### src/rtl/mux_pkg.sv
// Shared definitions for the N:1 streaming multiplexer.
// Mode encodings and flat-bus word extraction helper.
package mux_pkg;

  localparam logic MODE_FIXED = 1'b0;
  localparam logic MODE_RR    = 1'b1;

  localparam int unsigned BUS_MAX  = 4096;
  localparam int unsigned WORD_MAX = 256;

  function automatic logic [WORD_MAX-1:0] ch_word(
    input logic [BUS_MAX-1:0] bus,
    input int unsigned        c,
    input int unsigned        w
  );
    return WORD_MAX'(bus >> (c * w));
  endfunction

endpackage

### src/rtl/mux_stream_nto1_rr_arbiter.sv
// Round-robin arbiter: first request strictly after ptr, wrapping.
// Built only when MUX_RR_EN is defined.
module rr_arbiter #(
  parameter int NUM_CH = 16,
  parameter int SEL_W  = $clog2(NUM_CH)
) (
  input  logic [NUM_CH-1:0] req,
  input  logic [SEL_W-1:0]  ptr,
  output logic [NUM_CH-1:0] gnt_oh,
  output logic [SEL_W-1:0]  gnt_idx,
  output logic              gnt_ok
);

  always_comb begin
    int c;
    gnt_idx = '0;
    gnt_ok  = |req;
    // Scan farthest-first so the nearest requester wins last.
    for (int i = NUM_CH; i >= 1; i--) begin
      c = (int'(ptr) + i) % NUM_CH;
      if (req[c]) gnt_idx = SEL_W'(c);
    end
    gnt_oh = gnt_ok ? (NUM_CH'(1) << gnt_idx) : '0;
  end

endmodule

### src/rtl/mux_stream_nto1.sv
// N:1 valid/ready stream mux with registered output.
// Round-robin mode and its pointer exist only with MUX_RR_EN.
module mux_stream_nto1
  import mux_pkg::*;
#(
  parameter int NUM_CH = 16,
  parameter int DATA_W = 16,
  parameter int SEL_W  = $clog2(NUM_CH)
) (
  input  logic                     clk,
  input  logic                     rst,
  input  logic                     en,
  input  logic                     mode,
  input  logic [SEL_W-1:0]         sel,
  input  logic [NUM_CH-1:0]        in_valid,
  input  logic [NUM_CH*DATA_W-1:0] in_data,
  output logic [NUM_CH-1:0]        in_ready,
  output logic                     out_valid,
  output logic [DATA_W-1:0]        out_data,
  output logic [SEL_W-1:0]         out_ch,
  input  logic                     out_ready
);

  logic              out_valid_q, out_valid_d;
  logic [DATA_W-1:0] out_data_q, out_data_d;
  logic [SEL_W-1:0]  out_ch_q, out_ch_d;

  logic              space;
  logic              fix_ok;
  logic              rr_sel;
  logic [SEL_W-1:0]  grant;
  logic              grant_ok;
  logic              xfer;
  logic [DATA_W-1:0] grant_word;

  assign space  = !out_valid_q | out_ready;
  assign fix_ok = int'(sel) < NUM_CH;

`ifdef MUX_RR_EN
  logic [SEL_W-1:0]  ptr_q, ptr_d;
  logic [NUM_CH-1:0] rr_oh;
  logic [SEL_W-1:0]  rr_idx;
  logic              rr_ok;
  logic              unused_rr;

  rr_arbiter #(
    .NUM_CH (NUM_CH),
    .SEL_W  (SEL_W)
  ) u_arb (
    .req     (in_valid),
    .ptr     (ptr_q),
    .gnt_oh  (rr_oh),
    .gnt_idx (rr_idx),
    .gnt_ok  (rr_ok)
  );

  assign unused_rr = |rr_oh;
  assign rr_sel    = (mode == MODE_RR);
  assign grant     = rr_sel ? rr_idx : sel;
  assign grant_ok  = rr_sel ? rr_ok : fix_ok;
`else
  logic unused_mode;

  assign unused_mode = mode;
  assign rr_sel      = MODE_FIXED;
  assign grant       = sel;
  assign grant_ok    = fix_ok;
`endif

  assign grant_word = DATA_W'(ch_word(BUS_MAX'(in_data),
                                      int'(grant), DATA_W));

  always_comb begin
    in_ready = '0;
    if (en && space && grant_ok) in_ready[grant] = 1'b1;
  end

  assign xfer = in_valid[grant] & in_ready[grant];

  always_comb begin
    out_valid_d = out_valid_q;
    out_data_d  = out_data_q;
    out_ch_d    = out_ch_q;
    if (xfer) begin
      out_valid_d = 1'b1;
      out_data_d  = grant_word;
      out_ch_d    = grant;
    end else if (!en || (out_valid_q && out_ready)) begin
      out_valid_d = 1'b0;
      out_data_d  = '0;
      out_ch_d    = '0;
    end
  end

`ifdef MUX_RR_EN
  always_comb begin
    ptr_d = ptr_q;
    if (xfer && rr_sel) ptr_d = grant;
  end

  always_ff @(posedge clk) begin
    if (rst) ptr_q <= SEL_W'(NUM_CH - 1);
    else     ptr_q <= ptr_d;
  end
`endif

  always_ff @(posedge clk) begin
    if (rst) begin
      out_valid_q <= 1'b0;
      out_data_q  <= '0;
      out_ch_q    <= '0;
    end else begin
      out_valid_q <= out_valid_d;
      out_data_q  <= out_data_d;
      out_ch_q    <= out_ch_d;
    end
  end

  assign out_valid = out_valid_q;
  assign out_data  = out_data_q;
  assign out_ch    = out_ch_q;

endmodule

### config.mk
export PLATFORM = asap7
export DESIGN_NAME = mux_stream_nto1
export DESIGN_NICKNAME = d
export VERILOG_FILES = /design/src/rtl/mux_pkg.sv /design/src/rtl/mux_stream_nto1_rr_arbiter.sv /design/src/rtl/mux_stream_nto1.sv
export SDC_FILE = /design/constraint.sdc
export NUM_CORES = 1
export LEC_CHECK = 0
export BUFFER_PORTS_ARGS = -buffer_cell BUFx2_ASAP7_75t_R
export CAP_MARGIN = 5
export CORE_UTILIZATION = 49
export CORNER = TC
export DETAILED_ROUTE_END_ITERATION = 8
export PLACE_DENSITY = 0.94
export SLEW_MARGIN = 30
export SYNTH_ARGS = -nofsm -noshare
export SYNTH_HDL_FRONTEND = slang
export SYNTH_HIERARCHICAL = 1
export SYNTH_MINIMUM_KEEP_SIZE = 0
export SYNTH_SLANG_ARGS = --single-unit
### constraint.sdc
# times in ps, capacitances in fF
create_clock -name clk -period 780 [get_ports clk]
set_input_delay 39 -clock clk [delete_from_list [all_inputs] [get_ports clk]]
set_output_delay 39 -clock clk [all_outputs]
set_load 2 [all_outputs]
==> results of run 1 <==
==> cells in the mapped netlist <==
library cell	instances	area share [%]
AOI22x1	1	0.24
BUFx6f	5	1.2
NOR2x1	9	1.3
BUFx3	7	1.0
BUFx12f	1	0.44
AO32x1	17	3.3
AND3x1	21	3.1
DFFHQNx1	21	10
OA21x2	9	1.5
INVx2	1	0.098
OR2x2	33	4.8
BUFx2	41	5.0
AND2x2	75	11
NOR3x1	1	0.27
OR3x1	19	2.8
BUFx4f	2	0.39
OAI22x1	3	0.73
NAND2x1	74	11
OA211x2	100	20
OA33x2	16	3.9
INVx1	110	8.0
AO21x1	70	10
==> critical path, delay by kind of cell <==
family          cells  cell delay (ps)
compound gates      4              225
buf+inv             2               60
simple gates        1               18
==> metrics by stage <==
step	instance area (um^2)	util (%)	instances
floorplan	59.8	-	636
global placement	80.7	67.8	979
detailed placement	80.7	67.9	979
CTS	81.1	68.2	983
global route	81.1	68.2	983
finish	81.1	68.2	983
==> path summary, 6_finish.rpt <==
| check | from | end |
|---|---|---|
| worst min register to register | out_data[4] | out_data[4] |
| worst min-delay path | en | out_valid |
| worst max register to register | out_valid | out_data[0] |
| worst max-delay path | sel[1] | out_data[0] |
==> flip-flops by register name, indices dropped and copies added (netlist names) <==
| signal | count |
|---|---|
| out_data | 16 |
| out_ch | 4 |
| out_valid | 1 |
==> cell families after synthesis <==
logic type	share of synthesized area [%]
buffers and inverters	16.2
AOI/OAI and AO/OA	39.5
and+or+nand+nor	34.1
DFF	10.2
==> power by group <==
part / internal [uW] / total, uW / leakage [uW] / switching (uW)
registers: 34.5 / 35.2 / 0.00465 / 0.703
logic: 54.6 / 93.8 / 0.0656 / 39.2
clock network: 8.25 / 17.6 / 0.000426 / 9.32
total: 97.4 / 147 / 0.0707 / 49.2
==> cell type report <==
| type | count | area share, % |
|---|---|---|
| inverters | 111 | 6.04 |
| clock buffers | 4 | 0.467 |
| well taps | 80 | 2.88 |
| flip-flops and latches | 21 | 7.55 |
| repair buffers | 319 | 28.9 |
| multi-input cells | 448 | 54.2 |
==> cell usage in the layout (no fill, tap or decap) <==
cell type,count
BUFx2,316
INVx1,109
OA211x2,100
AND2x2,75
NAND2x1,74
AO21x1,70
OR2x2,33
AND3x1,21
DFFHQNx1,21
OR3x1,19
AO32x1,17
OA33x2,16
OA21x2,9
NOR2x1,9
OAI22x1,3
BUFx4,3
BUFx3,2
INVx3,1
INVx2,1
AOI22x1,1
NOR3x1,1
BUFx5,1
BUFx6f,1
==> per-layer routing <==
layer / wire length [um] / GRT usage [%] / up-vias / part of all wire, %
M7: 0 / 0 / - / 0
M6: 0 / 0 / 0 / 0
M5: 202 / 6.34 / 0 / 9.9
M4: 346 / 6.24 / 185 / 17
M3: 925 / 28.5 / 685 / 45
M2: 564 / 26.7 / 3315 / 28
M1: - / - / 2717 / -
==> metrics.yaml, run 1 <==
floorplanning:
  io_pins: 318
  row_count: 40
  dieArea_um2: 170
  die_w_um: 13.0
  start_util_pct: 50.3
  die_h_um: 13.0
  core_area_um2: 119
critical_path:
  critPathArrivalTime_ps: 410
  crit_chain: "BUFx2 > BUFx3 > OA211x2 > NOR2x1 > AO32x1 > OA21x2 > AO32x1"
  crit_top_cell: "AO32x1"
  cp.required_ps: 820
  critPathLaunchType: "input pin"
  r2r_cells: 5
  r2r_setup_slack_ps: 492
  critPathCaptureType: "flip-flop"
  max_stage_delay_ps: 101
  cpMaxStageDelayCell: "OA211x2"
  critical_path_class: "in2reg"
  crit_fanout: 80
sta:
  clock_skew_ps: 2.98
  setup_tns_ps: 0
  finalWorstSetupSlack_ps: 410
  min_period_ps: 370
  rsz0062_at_grt: "no"
  timing_hold_violations_final: 0
  setup_viol: 0
  fin_crit_sh_pct: 47.4
  relSlewSlack_pct: 19.9
  worst_pin_slew_ps: 256
  fmax_ghz: 2.70
  finalMaxSlewViolations: 0
  hold_slack_ps: 3.21
run_status:
  status: "finished, final reports clean"
clock_network:
  postCtsSetupRepairBufs: 0
  cts_buffers: 3
  h-tree-depth: 1
  clkLatencyLatePin_ps: 52
  cts_resized: 0
  cts.sinks: 21
  path_clk_slew_ps: 23
  cts_buffer_depth: 2
  cts_root_buffer: "BUFx4"
  cts_tree: "built"
  ctsHoldBuffers: 0
global_routing:
  grt_first_pass_wirelength_mm: 3.04
  grt_pass1_vias: 6699
  grt_start_max_net_pins: 139
  grtUsageTotal_pct: 13.9
  overflow: 0
power:
  p_leak_uw: 0.0707
  total_power_uw: 147
  pwr_density_cell_nw_per_um2: 1810
  ir_worst_vdd_v: 0.00127
detailed_routing:
  drt-initial-drc-count: 214
  wirelength_mm: 2.04
  via_count: 6902
  firstDrtPassIters: 5
  detail-route-antenna-nets: 0
  wl_per_cell_um: 2.07
  drc: 0
  viasPerCell: 7.02
logic_synthesis:
  synth-seq-area-share_pct: 10.2
  yosysUniqueCellTypes: 22
  syn_inst: 636
  syn-mean-instance-area_um2: 0.0940
  syn_area_um2: 59.8
  yosysWarnings: 32
  syn-num-nets: 917
  ys_seq_elements: 21
cells_and_area:
  fill_cells: 659
  multi_input_area_um2: 44.0
  regArea_um2: 6.12
  syn_to_final_growth_pct: 35.6
  drive_above_1_share_pct: 61.8
  n_antenna_cell: 0
  nNetsFinal: 1185
flow_run:
  drv_cap: 0
min_path:
  min_path_type: "in2reg"
  hold_depth: 2
placement:
  dp_slack_ps: 353
  portBuffers: 316
  dp_hpwl_mm: 1.65
  place_congestion: 0.586
Power figures use the tool's default switching activity.
==> run 2: changes to the inputs <==
--- a/config.mk
+++ b/config.mk
@@ -7,10 +7,10 @@
 export LEC_CHECK = 0
 export BUFFER_PORTS_ARGS = -buffer_cell BUFx2_ASAP7_75t_R
 export CAP_MARGIN = 5
-export CORE_UTILIZATION = 49
+export CORE_UTILIZATION = 41
 export CORNER = TC
 export DETAILED_ROUTE_END_ITERATION = 8
-export PLACE_DENSITY = 0.94
+export PLACE_DENSITY = 0.85
 export SLEW_MARGIN = 30
 export SYNTH_ARGS = -nofsm -noshare
 export SYNTH_HDL_FRONTEND = slang
==> constraint.sdc (replaced) <==
# times in ps, capacitances in fF
create_clock -name clk -period 318 [get_ports clk]
set_input_delay 15.9 -clock clk [delete_from_list [all_inputs] [get_ports clk]]
set_output_delay 15.9 -clock clk [all_outputs]
set_load 2 [all_outputs]
==> run 2 against run 1 <==
Non-clock buffer count increased by 17. Largest cell class unchanged. Via count increased by 0.52%. Register-to-register slack got worse by 460 ps. Sequential power increased by 150%. Flip-flop and latch count unchanged. Critical endpoint is now out_data[15]. Hold slack improved by 1.7 ps. Highest routed layer unchanged. Sequential share of layout area decreased by 0.19 points. Critical path type is now reg2reg. Clock skew decreased by 0.40 ps.
==> metrics.yaml, run 2 (synthesis gave the netlist of run 1 again) <==
cells_and_area:
  nNetsFinal: 1202  # was 1185
  regArea_um2: 6.12  # unchanged
  fill_cells: 806  # was 659
  multi_input_area_um2: 44.0  # unchanged
  n_antenna_cell: 0  # unchanged
  final_common_cell: "BUFx2"  # unchanged
  syn_to_final_growth_pct: 39.1  # was 35.6%
  largest_reg_flops: 16  # unchanged
  stdcell_area_um2: 83.2  # was 81.1 um^2
  final_cells: 1008  # was 983
  drive_above_1_share_pct: 62.5  # was 61.8%
  final_cell_mix: "BUFx2, INVx1, OA211x2"  # unchanged
clock_network:
  cts.sinks: 21  # unchanged
  cts_buffers: 3  # unchanged
  cts_tree: "built"  # unchanged
  clkLatencyLatePin_ps: 52  # about the same
  h-tree-depth: 1  # unchanged
  cts_buffer_depth: 2  # unchanged
  path_clk_slew_ps: 24  # was 23 ps
  cts_root_buffer: "BUFx4"  # unchanged
detailed_routing:
  wl_per_cell_um: 2.04  # was 2.07 um
  firstDrtPassIters: 4  # was 5
  drc: 0  # unchanged
  wirelength_mm: 2.06  # was 2.04 mm
  detail-route-antenna-nets: 0  # unchanged
  drt-initial-drc-count: 175  # was 214
  viasPerCell: 6.88  # was 7.02
  via_count: 6938  # was 6902
power:
  ir_worst_vdd_v: 0.00214  # was 0.00127 V
  p_leak_uw: 0.0730  # was 0.0707 uW
  pwr_density_cell_nw_per_um2: 4390  # was 1810 nW/um^2
placement:
  dpl_cell_area_um2: 82.5  # was 80.7 um^2
  placed_cells: 1000  # was 979
  place_congestion: 0.578  # was 0.586
  dp_hpwl_mm: 1.72  # was 1.65 mm
  portBuffers: 316  # unchanged
floorplanning:
  core_area_um2: 143  # was 119 um^2
  start_util_pct: 41.8  # was 50.3%
  row_count: 44  # was 40
  io_pins: 318  # unchanged
  die_h_um: 14.1  # was 13.0 um
  die_w_um: 14.1  # was 13.0 um
  dieArea_um2: 198  # was 170 um^2
critical_path:
  critPathLaunchType: "flip-flop"  # was input pin
  crit_fanout: 16  # was 80
  critPathCaptureType: "flip-flop"  # unchanged
  critPathArrivalTime_ps: 330  # was 410 ps
  cp.required_ps: 359  # was 820 ps
  critical_path_class: "reg2reg"  # was in2reg
sta:
  setup_viol: 0  # unchanged
  fmax_ghz: 3.46
  worst_pin_slew_ps: 135  # was 256 ps
  rsz0062_at_grt: "no"  # unchanged
  timing_hold_violations_final: 0  # unchanged
  relSlewSlack_pct: 57.9  # was 19.9%
  hold_slack_ps: 4.91  # was 3.21 ps
  setup_tns_ps: 0  # unchanged
  min_period_ps: 289
  finalMaxSlewViolations: 0  # unchanged
  fin_crit_sh_pct: 90.9
  clock_skew_ps: 2.57  # was 2.98 ps
run_status:
  status: "finished, final reports clean"  # unchanged
global_routing:
  grtUsagem2_pct: 24.1  # was 26.7%
  grt_pass1_vias: 6598  # was 6699
  overflow: 0  # unchanged
  gr-usage-m3_pct: 24.1  # was 28.5%
  grt_start_max_net_pins: 63  # was 139
  grtUsageTotal_pct: 12.1  # was 13.9%
  grt_first_pass_wirelength_mm: 3.12  # was 3.04 mm
  grt_util_m4_pct: 5.12  # was 6.24%
  grt_busiest_layer: "M2"  # was M3
flow_run:
  drv_cap: 0  # unchanged
min_path:
  min_path_type: "in2reg"  # unchanged
run 2: changes by cell type in the layout (fill, tap and decap cells not counted), sizes merged:
cell | before | now
BUF | 323 | 340
run 2: layout make-up:
type / count / area share, %
Tap cell: 88 / 3.09
Clock buffer: 4 / 0.456
Inverter: 111 / 5.87
Multi-Input combinational cell: 448 / 52.9
Sequential cell: 21 / 7.36
Timing Repair Buffer: 336 / 30.3
run 2: repair_timing:
item,in CTS,in global routing
endpoints found under the hold margin,3,0
hold buffers,4,0
resized for setup,0,0
setup buffers,0,0
endpoints found under the setup margin,0,0
run 2: where the power goes:
part | switching, uW | internal (uW) | total, uW
logic | 97.3 | 137 | 234
registers | 1.70 | 84.7 | 86.4
clock network | 24.1 | 20.3 | 44.4
total | 123 | 242 | 365
run 2: critical path, stage by stage (launching register included):
cell      delay [ps]
DFFHQNx1          64
OA21x2            37
AND3x1            44
AO32x1            45
OA21x2            49
AO32x1            36
run 2: worst paths after layout:
kind,from,to,slack (ps),cells after the start
hold / removal,out_ready,out_valid,5,4
setup / recovery,out_valid,out_data[15],29,5
setup reg to reg,out_valid,out_data[15],29,5
hold reg to reg,out_data[6],out_data[6],67,2
run 2: per-layer routing:
metal / vias to the layer above / routed length (um)
M1: 2751 / -
M2: 3331 / 603
M3: 671 / 931
M4: 185 / 322
M5: 0 / 199
M6: 0 / 0
M7: - / 0
run 2: metrics by stage:
step | power (uW) | worst slack, ps | utilization (%)
6_report | 365 | 28.9 | 58.1
2_1_floorplan | 246 | 49.1 | -
3_5_place_dp | 322 | 12.8 | 57.7
5_1_grt | 379 | 20.0 | 58.1
4_1_cts | 365 | 32.5 | 58.1
3_3_place_gp | 320 | 14.2 | 57.7
==> run 3: changes to the inputs <==
--- a/config.mk
+++ b/config.mk
@@ -7,10 +7,10 @@
 export LEC_CHECK = 0
 export BUFFER_PORTS_ARGS = -buffer_cell BUFx2_ASAP7_75t_R
 export CAP_MARGIN = 5
-export CORE_UTILIZATION = 41
+export CORE_UTILIZATION = 49
 export CORNER = TC
 export DETAILED_ROUTE_END_ITERATION = 8
-export PLACE_DENSITY = 0.85
+export PLACE_DENSITY = 0.94
 export SLEW_MARGIN = 30
 export SYNTH_ARGS = -nofsm -noshare
 export SYNTH_HDL_FRONTEND = slang
==> constraint.sdc (replaced) <==
# times in ps, capacitances in fF
create_clock -name clk -period 340 [get_ports clk]
set_input_delay 17 -clock clk [delete_from_list [all_inputs] [get_ports clk]]
set_output_delay 17 -clock clk [all_outputs]
set_load 2 [all_outputs]
==> run 3 against run 2 <==
Critical path depth did not move. Highest routed layer unchanged. Cell count fell by 1.5%. Cell area fell by 0.93%. Critical path type unchanged. Non-clock buffer count fell by 7. Total power fell by 6.6%.
==> metrics.yaml, run 3 (synthesis gave the netlist of run 1 again) <==
floorplanning:
  start_util_pct: 50.3  # was 41.8%
  io_pins: 318  # unchanged
  dieArea_um2: 170  # was 198 um^2
  die_w_um: 13.0  # was 14.1 um
  die_h_um: 13.0  # was 14.1 um
  core_area_um2: 119  # was 143 um^2
  row_count: 40  # was 44
clock_network:
  cts_root_buffer: "BUFx4"  # unchanged
  cts_tree: "built"  # unchanged
  cts_buffer_depth: 2  # unchanged
  cts_resized: 0  # unchanged
  cts_buffers: 3  # unchanged
  postCtsSetupRepairBufs: 0  # unchanged
  ctsHoldBuffers: 3  # was 4
  clkLatencyLatePin_ps: 52  # about the same
  h-tree-depth: 1  # unchanged
  path_clk_slew_ps: 24  # about the same
  cts.sinks: 21  # unchanged
sta:
  setup_tns_ps: 0  # unchanged
  finalMaxSlewViolations: 0  # unchanged
  min_period_ps: 290  # was 289 ps
  hold_slack_ps: 0.749  # was 4.91 ps
  rsz0062_at_grt: "no"  # unchanged
  timing_hold_violations_final: 0  # unchanged
  worst_pin_slew_ps: 137  # was 135 ps
  clock_skew_ps: 1.98  # was 2.57 ps
  setup_viol: 0  # unchanged
  fin_crit_sh_pct: 85.2  # was 90.9%
  fmax_ghz: 3.45  # was 3.46 GHz
  relSlewSlack_pct: 57.2  # was 57.9%
cells_and_area:
  final_cell_mix: "BUFx2, INVx1, OA211x2"  # unchanged
  final_cells: 993  # was 1008
  nNetsFinal: 1195  # was 1202
  syn_to_final_growth_pct: 37.8  # was 39.1%
  drive_above_1_share_pct: 62.2  # was 62.5%
  final_common_cell: "BUFx2"  # unchanged
  n_antenna_cell: 0  # unchanged
  largest_reg_flops: 16  # unchanged
detailed_routing:
  drt-initial-drc-count: 149  # was 175
  wl_m3_um: 937  # was 931 um
  dr_wl_m4_um: 332  # was 322 um
  wirelength_mm: 2.04  # was 2.06 mm
  via_count: 6908  # was 6938
  wl_m2_um: 581  # was 603 um
  viasPerCell: 6.96  # was 6.88
  firstDrtPassIters: 4  # unchanged
  wl_per_cell_um: 2.06  # was 2.04 um
  drc: 0  # unchanged
  detail-route-antenna-nets: 0  # unchanged
placement:
  dp_hpwl_mm: 1.70  # was 1.72 mm
  place_congestion: 0.585  # was 0.578
  portBuffers: 316  # unchanged
  placed_cells: 986  # was 1000
critical_path:
  r2r_setup_slack_ps: 50  # was 29 ps
  rr_endpoint: "out_data[0]"  # was out_data[15]
  critical_path_class: "reg2reg"  # unchanged
  critPathLaunchType: "flip-flop"  # unchanged
  crit_fanout: 16  # unchanged
  critPathArrivalTime_ps: 332  # was 330 ps
  cp.required_ps: 382  # was 359 ps
  rr_startpoint: "out_valid"  # unchanged
  r2r_cells: 5  # unchanged
  critPathCaptureType: "flip-flop"  # unchanged
min_path:
  hold_depth: 3  # was 4
  min_path_type: "in2reg"  # unchanged
  hp-start: "rst"  # was out_ready
  hold_end: "out_ch[1]"  # was out_valid
global_routing:
  grt_first_pass_wirelength_mm: 3.08  # was 3.12 mm
  gr-usage-m3_pct: 28.6  # was 24.1%
  grt_busiest_layer: "M3"  # was M2
  grt_pass1_vias: 6658  # was 6598
  grt_util_m4_pct: 5.86  # was 5.12%
  grtUsagem2_pct: 27.9  # was 24.1%
  grt_start_max_net_pins: 68  # was 63
  overflow: 0  # unchanged
  grtUsageTotal_pct: 14.0  # was 12.1%
power:
  total_power_uw: 341  # was 365 uW
  p_leak_uw: 0.0724  # was 0.0730 uW
  ir_worst_vdd_v: 0.00273  # was 0.00214 V
  pwr_density_cell_nw_per_um2: 4140  # was 4390 nW/um^2
run_status:
  status: "finished, final reports clean"  # unchanged
flow_run:
  drv_cap: 0  # unchanged
## run 3: routing by layer
metal  vias to the layer above  part of all wire, %
M1                        2737                    -
M2                        3315                   28
M3                         667                   46
M4                         189                   16
M5                           0                  9.4
M6                           0                    0
M7                           -                    0
## run 3: critical path, cell delays in order (launching register included)
cell,delay (ps)
DFFHQNx1,64
OA21x2,37
AND3x1,44
AO32x1,45
OA21x2,49
AO32x1,36
## run 3: area by class of cell
cell class                 instances  area (um^2)
tap                               80         2.33
fill                             622         36.6
multi-input combinational        448         44.0
inverter                         111         4.88
clock buffer                       4        0.379
sequential                        21         6.12
timing repair buffer             329         24.7
## run 3: per-stage QoR
stage / cell area (um^2) / util (%) / setup WS, ps
finish: 82.4 / 69.3 / 50.3
global route: 82.4 / 69.3 / 43.0
CTS: 82.4 / 69.3 / 55.9
detailed placement: 81.8 / 68.8 / 36.8
global placement: 81.8 / 68.8 / 40.3
floorplan: 59.8 / - / 71.1
## run 3: power breakdown
part	internal [uW]	switching, uW
Combinational	127	90.9
Sequential	79.2	1.64
Clock	19.0	23.2
## run 3: how the worst max path moves through the flow
stage	to	slack, ps	start	cells past startpoint
after global placement	out_data[12]	40	sel[0]	8
after CTS	out_data[12]	56	out_valid	5
after floorplan	out_data[0]	71	out_valid	6
final	out_data[0]	50	out_valid	5
after global routing	out_data[0]	43	out_valid	5
after detailed placement	out_data[1]	37	sel[0]	8
